## config.mk

```make
export PLATFORM = asap7
export DESIGN_NAME = ddr3_read_arbiter
export DESIGN_NICKNAME = d
export VERILOG_FILES = /design/src/rtl/ddr3_arb_pkg.sv /design/src/rtl/ddr3_arb_tag_fifo.sv /design/src/rtl/ddr3_read_arbiter.sv
export SDC_FILE = /design/constraint.sdc
export NUM_CORES = 1
export LEC_CHECK = 0
export ABC_CLOCK_PERIOD_IN_PS = 780
export BUFFER_PORTS_ARGS = -buffer_cell BUFx2_ASAP7_75t_R
export CAP_MARGIN = 20
export CORE_AREA = 1 1 20.3 20.5
export CORNER = WC
export CTS_BUF_LIST = BUFx4_ASAP7_75t_R BUFx8_ASAP7_75t_R
export CTS_CLUSTER_DIAMETER = 20
export CTS_CLUSTER_SIZE = 16
export DETAILED_ROUTE_END_ITERATION = 10
export DIE_AREA = 0 0 21.3 21.5
export GPL_TIMING_DRIVEN = 1
export PLACE_DENSITY_LB_ADDON = 0.12
export SLEW_MARGIN = 20
export SYNTH_ARGS = -nofsm -noshare
export SYNTH_HDL_FRONTEND = slang
export SYNTH_SLANG_ARGS = --single-unit
export TNS_END_PERCENT = 10
```

## constraint.sdc

```tcl
# times in ps, capacitances in fF
create_clock -name ddr3clk -period 780 [get_ports ddr3clk]
set_input_delay 0 -clock ddr3clk [delete_from_list [all_inputs] [get_ports ddr3clk]]
set_output_delay 0 -clock ddr3clk [all_outputs]
set_load 5 [all_outputs]
```

## src/rtl/ddr3_arb_pkg.sv

```systemverilog
// Shared types and constants for the DDR3 read-port arbiter.
//   arb_state_t : command state machine encoding
//   arb_tag_t   : {id, burstcount} ownership record of one accepted burst,
//                 sized for the widest configuration (8 masters, 11-bit
//                 Avalon burstcount); instances narrow it as needed.
package ddr3_arb_pkg;

  localparam int DDR3_ADDR_W = 27;
  localparam int DDR3_DATA_W = 256;
  localparam int TAG_ID_W    = 3;
  localparam int TAG_BURST_W = 11;

  typedef enum logic [0:0] {
    ST_IDLE  = 1'b0,
    ST_ISSUE = 1'b1
  } arb_state_t;

  typedef struct packed {
    logic [TAG_ID_W-1:0]    id;
    logic [TAG_BURST_W-1:0] burstcount;
  } arb_tag_t;

endpackage

```

## src/rtl/ddr3_arb_tag_fifo.sv

```systemverilog
// Show-ahead single-clock FIFO holding the owner tag of every burst that
// the DDR3 controller has accepted but not yet fully returned.
// Ports:
//   ddr3clk : clock
//   clr     : synchronous clear, empties the FIFO
//   push    : write wdata at the tail
//   wdata   : tag to write
//   pop     : discard the head entry
//   rdata   : head entry, valid whenever empty is low (no read latency)
//   empty   : no entries held
//   used    : number of entries held (0..depth)
// depth must be a power of two; pointers wrap naturally.
module ddr3_arb_tag_fifo
  import ddr3_arb_pkg::*;
#(
  parameter int depth = 8,
  parameter int width = 6
) (
  input  logic                   ddr3clk,
  input  logic                   clr,
  input  logic                   push,
  input  logic [width-1:0]       wdata,
  input  logic                   pop,
  output logic [width-1:0]       rdata,
  output logic                   empty,
  output logic [$clog2(depth):0] used
);

  localparam int PTR_W = $clog2(depth);

  logic [width-1:0] mem [depth];
  logic [PTR_W-1:0] wr_ptr;
  logic [PTR_W-1:0] rd_ptr;

  // Storage carries no reset; only the pointers and count define validity.
  always_ff @(posedge ddr3clk) begin
    if (push) begin
      mem[wr_ptr] <= wdata;
    end
  end

  always_ff @(posedge ddr3clk) begin
    if (clr) begin
      wr_ptr <= '0;
      rd_ptr <= '0;
      used   <= '0;
    end else begin
      if (push) begin
        wr_ptr <= wr_ptr + 1'b1;
      end
      if (pop) begin
        rd_ptr <= rd_ptr + 1'b1;
      end
      case ({push, pop})
        2'b10:   used <= used + 1'b1;
        2'b01:   used <= used - 1'b1;
        default: used <= used;
      endcase
    end
  end

  assign rdata = mem[rd_ptr];
  assign empty = (used == '0);

endmodule

```

## src/rtl/ddr3_read_arbiter.sv

```systemverilog
// Shares one 256-bit Avalon-MM DDR3 read port between num_masters
// burst-read masters. Commands are granted one at a time with rotating
// priority; the owner of every accepted burst is queued so that returning
// beats are steered back to their master in issue order.
// Ports:
//   ddr3clk, ddr3clk_reset  : clock, synchronous active-high reset
//   m_address/m_read/m_burstcount : per-master command inputs (packed)
//   m_waitrequest           : per-master stall, low only on acceptance
//   m_readdatavalid         : per-master return strobe (combinational)
//   m_readdata              : return data broadcast to every master
//   ddr3_address/ddr3_read/ddr3_burstcount/ddr3_waitrequest : command port
//   ddr3_readdatavalid/ddr3_readdata : controller return path
//   outstanding             : accepted bursts not yet fully returned
//   err_sticky              : zero-length request or orphan beat seen
// burst_width must not exceed the package TAG_BURST_W.
module ddr3_read_arbiter
  import ddr3_arb_pkg::*;
#(
  parameter int num_masters     = 2,
  parameter int max_outstanding = 8,
  parameter int burst_width     = 5
) (
  input  logic                                 ddr3clk,
  input  logic                                 ddr3clk_reset,
  input  logic [num_masters*DDR3_ADDR_W-1:0]   m_address,
  input  logic [num_masters-1:0]               m_read,
  input  logic [num_masters*burst_width-1:0]   m_burstcount,
  output logic [num_masters-1:0]               m_waitrequest,
  output logic [num_masters-1:0]               m_readdatavalid,
  output logic [DDR3_DATA_W-1:0]               m_readdata,
  output logic [DDR3_ADDR_W-1:0]               ddr3_address,
  output logic                                 ddr3_read,
  output logic [burst_width-1:0]               ddr3_burstcount,
  input  logic                                 ddr3_waitrequest,
  input  logic                                 ddr3_readdatavalid,
  input  logic [DDR3_DATA_W-1:0]               ddr3_readdata,
  output logic [$clog2(max_outstanding):0]     outstanding,
  output logic                                 err_sticky
);

  localparam int ID_W  = $clog2(num_masters);
  localparam int CNT_W = $clog2(max_outstanding) + 1;
  localparam int TAG_W = ID_W + burst_width;

  arb_state_t             state;
  arb_state_t             state_nxt;
  logic [ID_W-1:0]        grant;
  logic [ID_W-1:0]        grant_nxt;
  logic [ID_W-1:0]        last_grant;

  logic [num_masters-1:0] req_ok;
  logic                   zero_req;
  logic                   sel_found;
  logic [ID_W-1:0]        sel_idx;
  logic                   full;
  logic                   push;

  logic [TAG_W-1:0]       fifo_wdata;
  logic [TAG_W-1:0]       fifo_rdata;
  logic                   fifo_empty;
  arb_tag_t               head_tag;
  logic [TAG_BURST_W-1:0] beat_rem;
  logic [TAG_BURST_W-1:0] cur_rem;
  logic                   beat_ok;
  logic                   last_beat;

  assign full = (outstanding == CNT_W'(max_outstanding));

  // Eligible requesters and rotating search starting after last_grant.
  // A request with burstcount 0 is never eligible; it only flags an error.
  always_comb begin
    req_ok    = '0;
    zero_req  = 1'b0;
    sel_found = 1'b0;
    sel_idx   = '0;
    for (int i = 0; i < num_masters; i++) begin
      if (m_read[i]) begin
        if (m_burstcount[i*burst_width +: burst_width] != '0) begin
          req_ok[i] = 1'b1;
        end else begin
          zero_req = 1'b1;
        end
      end
    end
    for (int k = 1; k <= num_masters; k++) begin
      for (int i = 0; i < num_masters; i++) begin
        if (!sel_found && req_ok[i] &&
            (i == (int'(last_grant) + k) % num_masters)) begin
          sel_found = 1'b1;
          sel_idx   = ID_W'(i);
        end
      end
    end
  end

  // Command port is a plain mux of the granted master.
  always_comb begin
    ddr3_address    = '0;
    ddr3_burstcount = '0;
    for (int i = 0; i < num_masters; i++) begin
      if (grant == ID_W'(i)) begin
        ddr3_address    = m_address[i*DDR3_ADDR_W +: DDR3_ADDR_W];
        ddr3_burstcount = m_burstcount[i*burst_width +: burst_width];
      end
    end
  end

  always_comb begin
    state_nxt = state;
    grant_nxt = grant;
    push      = 1'b0;
    ddr3_read = 1'b0;
    case (state)
      ST_IDLE: begin
        if (!full && sel_found) begin
          grant_nxt = sel_idx;
          state_nxt = ST_ISSUE;
        end
      end
      ST_ISSUE: begin
        ddr3_read = 1'b1;
        if (!ddr3_waitrequest) begin
          push      = 1'b1;
          state_nxt = ST_IDLE;
        end
      end
      default: state_nxt = ST_IDLE;
    endcase
  end

  always_ff @(posedge ddr3clk) begin
    if (ddr3clk_reset) begin
      state      <= ST_IDLE;
      grant      <= '0;
      last_grant <= ID_W'(num_masters - 1);
    end else begin
      state <= state_nxt;
      grant <= grant_nxt;
      if (push) begin
        last_grant <= grant;
      end
    end
  end

  // The granted master sees its acceptance in the same cycle as the
  // controller, so it can move on to its next command immediately.
  always_comb begin
    for (int i = 0; i < num_masters; i++) begin
      m_waitrequest[i] = !((state == ST_ISSUE) && (grant == ID_W'(i)) &&
                           !ddr3_waitrequest);
    end
  end

  assign fifo_wdata = {grant, ddr3_burstcount};

  ddr3_arb_tag_fifo #(
    .depth (max_outstanding),
    .width (TAG_W)
  ) u_tag_fifo (
    .ddr3clk (ddr3clk),
    .clr     (ddr3clk_reset),
    .push    (push),
    .wdata   (fifo_wdata),
    .pop     (last_beat),
    .rdata   (fifo_rdata),
    .empty   (fifo_empty),
    .used    (outstanding)
  );

  // beat_rem == 0 means "not yet loaded": the head's burstcount is used
  // directly, which lets a new head take over on the very next beat after
  // a pop without a dead cycle.
  always_comb begin
    head_tag            = '0;
    head_tag.id         = TAG_ID_W'(fifo_rdata[TAG_W-1 -: ID_W]);
    head_tag.burstcount = TAG_BURST_W'(fifo_rdata[burst_width-1:0]);
    cur_rem   = (beat_rem == '0) ? head_tag.burstcount : beat_rem;
    beat_ok   = ddr3_readdatavalid && !fifo_empty;
    last_beat = beat_ok && (cur_rem == TAG_BURST_W'(1));
  end

  always_comb begin
    for (int i = 0; i < num_masters; i++) begin
      m_readdatavalid[i] = beat_ok && (head_tag.id == TAG_ID_W'(i));
    end
  end

  assign m_readdata = ddr3_readdata;

  always_ff @(posedge ddr3clk) begin
    if (ddr3clk_reset) begin
      beat_rem   <= '0;
      err_sticky <= 1'b0;
    end else begin
      if (beat_ok) begin
        beat_rem <= last_beat ? '0 : (cur_rem - 1'b1);
      end
      if ((ddr3_readdatavalid && fifo_empty) || zero_req) begin
        err_sticky <= 1'b1;
      end
    end
  end

endmodule

```

Yosys cells after proc, flatten, opt, wreduce, memory -nomap -nowiden. Memory sizes are Yosys's and may differ from the RTL's. A register that Yosys moved wholly into a read port is not among the register bits. Index checks and enable logic that the tools add are counted.

Register bits: 25. Memory bits (writable): 48. Bits of input ports: 326. Output and inout port bits: 298. Memories: 1.

Add/sub/neg operators: 7. Equality and inequality tests: 6. Multiplexer cells: 30. Bitwise operators: 4. Reduce and logical (&&, ||, !) cells: 35.

Memory list: u_tag_fifo.mem (depth 8, bits a word 6, rd ports 1, clocked after memory_dff 1, wr ports 1, RTL line ddr3_arb_tag_fifo.sv:31) `logic [width-1:0] mem [depth];`.

Operators by type and width (count): $logic_not 32->1 (2); $mux 27 (1); $mux 1 (22); $mux 11 (2); $logic_and 1x1->1 (17); $eq 11x1->1 const B (1); $logic_not 11->1 (1); $sub 11x1->11 const B (1); $reduce_bool 5->1 (2); $logic_not 1->1 (8); $pmux 4 s2 (1); $add 3x1->3 const B (2); $mux 3 (2); $mux 5 (1); $add 4x1->4 const B (1); $eq 2x2->1 const A (2); $eq 4x4->1 const B (1); $logic_not 4->1 (1); $sub 4x1->4 const B (1); $logic_not 3->1 (1); $add 1x1->1 const B (2); $and 1x1->1 const A (2); $eq 2x1->1 const B (1); $eq 2x2->1 const B (1); 5 further kinds (6).

Longest topological paths before layout. Gate-level depths: netlist (run 1).

Depth in word-level cells: 20. Gate-level depth with buffers: 14. Mapped depth without buffers: 11.

Modules after synthesis. A second synthesis (run 1) with hierarchy kept.

Cell total of the unflattened synthesis: 777. Area total of the unflattened synthesis: 81.867 µm².

By module, submodules not included: ddr3_arb_tag_fifo (instances 1, cells an instance 317, area each 41.291 µm², sequential area each 17.788 µm²); ddr3_read_arbiter (instances 1, cells an instance 460, area each 40.576 µm², sequential area each 4.374 µm²).

Least setup slack after synthesis (run 1). OpenSTA, ideal clock, no wires.

Path type: reg-to-reg. Start point: register with a tool-made name. End point: register u_tag_fifo.used[1]. Library setup time: 7.9 ps. Arrival time: 654.1 ps. Slack: 118.0 ps. Cell stages (with the launch flop): 14. Cell sequence: DFFHQNx1 -> BUFx6f -> BUFx6f -> OA211x2 -> OR3x1 -> AO21x1 -> OR3x1 -> OR4x1 -> INVx1 -> FAx1 -> INVx1 -> AO21x1 -> OA211x2 -> BUFx6f.

RTL lines: to (signal assigned) (RTL line ddr3_arb_tag_fifo.sv:55) `2'b10: used <= used + 1'b1;`; to (signal assigned) (RTL line ddr3_arb_tag_fifo.sv:56) `2'b01: used <= used - 1'b1;`; to (signal assigned) (RTL line ddr3_arb_tag_fifo.sv:57) `default: used <= used;`; to (decl) (RTL line ddr3_arb_tag_fifo.sv:26) `output logic [$clog2(depth):0] used`.

==> summary.txt, run 1 <==
Status: complete, no violations
Kind of critical path: reg -> reg
Top Ports: 624
Final nets: 947
Hpwl dp: 1440 µm
Area leader, netlist: DFFHQNx1
Final antenna-violating net count: 0
Number of synthesized register bits: 76
Worst setup EP type: flop
# fillers: 1611
Setup_tns: 0 ps
Num CTS Buffers: 9
Worst path cell trace: BUFx3, NAND2x1, OA211x2, OR3x1, NAND2x1, OA21x2, OR4x1, INVx1, FAx1, AND5x1, AO21x1, AO21x1
Top area cells in the synthesized netlist: DFFHQNx1, BUFx2, NAND2x1
Core Area: 369 µm²
Worst path buffer plus inverter count: 2
RSZ-0062 raised after global routing: false
Clock root buffer: BUFx4
Die area: 458 µm²
Register area share after synthesis: 27.3%
Max-Cap Viols: 0
TritonCTS clock tree: built
First-pass GRT wire length: 2690 µm
Crit-path slowest cell: DFFHQNx2
Highest ir drop seen on vdd: 0.000688 V
Vias in the first global route: 4938
Drt first pass iters: 3
Cell family with most CP delay: simple AND/OR/NAND/NOR gates
Yosys top cell area share: 27.3%
Row count: 71
Worst EP required: 856 ps
Routed wl M3: 722 µm
Ys Warns: 1
Placer Congestion: 0.533
Mapped Nets: 1096
Vias per cell: 6.78
Avg Cell Area, Syn: 0.106 µm²
M4 WL: 177 µm
CP Data Arrival Time: 787 ps
Static leakage: 895 nW
Tmin final: 712 ps
Clock Skews: 6.60 ps
Hold Vio Cnt, Final: 0
WL per Instance: 2.37 µm
Postcts setup bufs: 0
Synth Flop Type: DFFHQNx1
Initial Utilization: 22.0%
Post-Syn Area: 81.2 µm²
CTS Buffer Depth: 2
GRT Total Usage: 4.78%
IO Port Bufs: 111
Most common cell in the synthesized netlist: BUFx2
Max-slew violation count: 0
DRC viols: 0
Clock Latency Late Sink: 96 ps
Critical path fanouts, max: 24
Fmax: 1410 MHz
Grt total ovfl: 0
Async SR Flop Fraction: 0%
Final worst slack: 68.5 ps
Most frequent cells after synthesis: BUFx2, NAND2x1, DFFHQNx1
Pin count of the biggest net entering global routing: 41
Die H: 21.5 µm
Share of cells above drive strength 1: 48.2%
CTS clock-pin slew for the worst setup and hold paths: 35 ps
DR vias: 5200
Slew @ Worst Pin: 212 ps
Clock Sink Count: 76
H-tree depth: 3
Crit share post-route: 91.2%
Worst path max stage delay: 154 ps
M2 WL: 689 µm
Count of different cell masters after synthesis: 33
Tightest Hold Check Type: in -> out
Dpl ws: 72.0 ps
Initial DRC count: 110
Synth-to-Final Area Change: -7.47%
Power per cell area: 3590 nW/µm²
Die Wd: 21.3 µm
Max transition margin: 33.9%
Startpoint types: flop
Ant diodes: 0
Syn Inst Count: 769
Final WL: 1820 µm
Final setup viols: 0
stage by stage:
stage / total power (W) / std cells / area [µm²] / util (%) / hold WS [ps]
finish: 0.000270 / 767 / 75.1 / 20.4 / 0.101
global route: 0.000282 / 767 / 75.1 / 20.4 / 0.110
CTS: 0.000273 / 767 / 75.1 / 20.4 / 0.103
detailed placement: 0.000215 / 738 / 72.5 / 19.7 / 0.103
global placement: 0.000216 / 736 / 72.2 / 19.6 / 0.103
floorplan: 0.000244 / 769 / 81.2 / - / -8.68
state kept, by name, summed over array words and instances, names as in the netlist, named ones only:
| signal | cells |
|---|---|
| u_tag_fifo.wr_ptr | 3 |
| last_grant | 1 |
| grant | 1 |
| beat_rem | 11 |
| err_sticky | 1 |
| u_tag_fifo.mem | 48 |
| u_tag_fifo.used | 4 |
| u_tag_fifo.rd_ptr | 3 |
| state | 1 |
metal layers:
metal / vias to the layer above / track usage (%) / share of wire (%)
M6: 0 / 1.31 / 2.1
M5: 126 / 2.89 / 11
M4: 374 / 2.40 / 9.7
M7: - / 0 / 0
M2: 2470 / 9.61 / 38
M3: 308 / 8.12 / 40
M1: 1922 / - / -
cells in the final DEF (no fill, tap or decap), types with 6 or more instances in the layout:
cell      synthesis  layout
BUFx2           285     128
OR3x1            21      21
AND3x1           12      12
DFFHQNx1         76      75
AO21x1           50      50
OA21x2           50      50
INVx1            47      46
OA211x2          25      25
XNOR2x2          10      10
BUFx4             0      10
NAND2x1          81      81
AND2x2           54      54
AOI21x1           6       6
cells by family after synthesis:
group / after synthesis / share of synthesized area (%)
flip-flops: 76 / 27.3
AO/OA/AOI/OAI: 144 / 18.8
adder cells (fa/ha/maj): 1 / 0.251
buffers and inverters: 340 / 29.4
XOR/XNOR: 13 / 2.57
AND/OR/NAND/NOR: 195 / 21.7
worst paths after layout:
path                                            from                    to  slack, ps  cells after the start
worst max-delay path                            flop    u_tag_fifo.used[2]         68                     12
worst min-delay path              ddr3_readdata[181]       m_readdata[181]        0.1                      0
worst max register to register                  flop    u_tag_fifo.used[2]         68                     12
worst min register to register  u_tag_fifo.mem[0][0]  u_tag_fifo.mem[0][0]         85                      1
what timing repair did:
item | 4_1_cts | 5_1_grt
gates resized for setup | 0 | 0
hold buffers | 13 | 0
endpoints found under the hold margin | 9 | 0
where the power goes:
part           internal [W]  switching [W]
Clock             0.0000261      0.0000322
Sequential         0.000105     0.00000803
Combinational     0.0000507      0.0000471
Total              0.000182      0.0000872
cell type report:
class	count	area, µm²	area share [%]
well taps	142	4.14	5.51
clock buffers	12	1.37	1.82
multi-input cells	353	35.2	46.8
inverters	48	2.13	2.83
flip-flops and latches	76	22.2	29.5
clock inverters	4	0.277	0.369
repair buffers	132	9.83	13.1
(Power assumes the default switching activity.)
==> inputs of run 2 (changes only) <==
CORE_AREA = 2 2 19.2 19.4   (was 1 1 20.3 20.5)
DIE_AREA = 0 0 21.2 21.4   (was 0 0 21.3 21.5)
==> run 2 against run 1 <==
  * Clock skew up 0.35 ps
  * Non-clock buffer count shrank 2
  * Wire length rose by 6.7%
  * Clock-buffer cell count up 1
  * Sequential cell count stayed put
  * Critical path type unchanged
==> summary.txt, run 2 (synthesis results as in run 1) <==
Slew @ Worst Pin: 209 ps (-2.50 ps)
H-tree depth: 3 (unchanged)
Initial DRC count: 45 (-59%)
Clock Skews: 6.95 ps (+0.350 ps)
Share of cells above drive strength 1: 48.0% (-0.17 points)
Vias in the first global route: 5014 (+1.5%)
Final instance area: 74.3 µm² (-1.1%)
Power per cell area: 3580 nW/µm² (-0.46%)
Worst EP required: 868 ps (+12 ps)
First-pass GRT wire length: 2770 µm (+3.0%)
Reg with most FFs: u_tag_fifo.mem
DRC viols: 0 (unchanged)
Drt first pass iters: 3 (unchanged)
IO Port Bufs: 111 (unchanged)
Max-Cap Viols: 0 (unchanged)
Static leakage: 886 nW (-1.0%)
Tmin final: 724 ps (+12.3 ps)
Dpl cell area: 71.8 µm² (-1.0%)
Critical path fanouts, max: 24 (unchanged)
Postcts setup bufs: 0 (unchanged)
Highest ir drop seen on vdd: 0.000642 V (-6.6%)
Clock Sink Count: 76 (unchanged)
Status: complete, no violations
DR vias: 5213 (+0.25%)
Hold-fix buffer count after cts: 12 (-1)
Initial Utilization: 27.9% (+5.9 points)
Final nets: 945 (-0.21%)
CP Data Arrival Time: 812 ps (+25 ps)
Most used cell, CP: INVx1
Die area: 454 µm² (-0.93%)
Synth-to-Final Area Change: -8.46%
Core Area: 291 µm² (-21%)
Crit-path slowest cell: DFFHQNx2
Final setup viols: 0 (unchanged)
Tightest Hold Check Type: in -> out
Most frequent cells in the layout: BUFx2, NAND2x1, DFFHQNx1
Die H: 21.4 µm (-0.47%)
Worst path cell trace: INVx1, OA211x2, OR3x1, AND3x1, OR3x1, OR4x1, INVx1, FAx1, INVx1, AO21x1, OA211x2
Row count: 63 (-11%)
Max FFs per register: 48 (unchanged)
Max-slew violation count: 0 (unchanged)
Largest registers: u_tag_fifo.mem: 48 flops, beat_rem: 11 flops, u_tag_fifo.used: 4 flops
CTS Buffer Depth: 2 (unchanged)
Grt total ovfl: 0 (unchanged)
Hold Vio Cnt, Final: 0 (unchanged)
Worst setup EP type: flop
Most common cell after layout, fill and taps aside: BUFx2
Worst path max stage delay: 153 ps (-2 ps)
Hpwl dp: 1570 µm (+8.8%)
Die Wd: 21.2 µm (-0.47%)
Pin count of the biggest net entering global routing: 41 (unchanged)
Clock Latency Late Sink: 94 ps (-2 ps)
Startpoint types: flop
Non-filler instance count after layout: 749 (-2.3%)
Crit share post-route: 92.8% (+1.6 points)
Max transition margin: 34.6% (+0.78 points)
Placer Congestion: 0.547 (+2.5%)
Post_cts resized: 0 (unchanged)
CTS clock-pin slew for the worst setup and hold paths: 35 ps (about the same)
Top Ports: 624 (unchanged)
Setup_tns: 0 ps (unchanged)
# fillers: 1323 (-18%)
Clock root buffer: BUFx4
Placed Instances: 720 (-2.4%)
Power after layout: 0.000266 W (-1.5%)
Kind of critical path: reg -> reg
Num CTS Buffers: 9 (unchanged)
WL per Instance: 2.59 µm (+9.3%)
GRT Total Usage: 4.94% (+0.17 points)
Final antenna-violating net count: 0 (unchanged)
Ant diodes: 0 (unchanged)
RSZ-0062 raised after global routing: false
Final WL: 1940 µm (+6.7%)
Vias per cell: 6.96 (+2.7%)
Final core utilization: 25.5% (+5.1 points)
TritonCTS clock tree: built
Fmax: 1380 MHz (-1.7%)
## run 2: layout make-up
type	instances	area, µm²	share of cell area [%]
multi-input cells	353	35.2	47.4
flip-flops and latches	76	22.2	29.8
repair buffers	130	9.56	12.9
well taps	126	3.67	4.95
inverters	48	2.13	2.86
clock buffers	13	1.40	1.88
clock inverters	3	0.175	0.235
## run 2: report_power, final
group / switching (W) / internal (W)
Clock: 0.0000298 / 0.0000257
Combinational: 0.0000467 / 0.0000496
Sequential: 0.00000814 / 0.000105
Total: 0.0000847 / 0.000180
## run 2: critical path: cells and delay by family (launching register included)
| family | cells | cell delay, ps |
|---|---|---|
| buf+inv | 3 | 113 |
| fa+ha+maj | 1 | 67 |
| compound gates | 3 | 162 |
| flops | 1 | 153 |
| simple gates | 4 | 216 |
## run 2: worst paths after layout
check / startpoint / end / depth (start not counted) / slack [ps]
max: flop / u_tag_fifo.used[1] / 11 / 56
min: ddr3_readdata[247] / m_readdata[247] / 0 / 0.1
max reg2reg: flop / u_tag_fifo.used[1] / 11 / 56
min reg2reg: u_tag_fifo.mem[0][0] / u_tag_fifo.mem[0][0] / 1 / 85
## run 2: stage by stage
stage / hold slack, ps / setup slack [ps]
final: 0.102 / 56.2
after global routing: 0.110 / 28.7
after CTS: 0.103 / 57.3
after detailed placement: 0.103 / 64.3
after global placement: 0.103 / 73.7
after floorplan: -8.68 / 118
## run 2: metal layers
metal,vias to the layer above,global-route usage [%],wire [µm]
M2,2473,8.24,636
M3,284,8.49,752
M7,-,0,0
M6,0,1.57,49
M4,418,3.24,249
M1,1918,-,-
M5,120,3.83,255
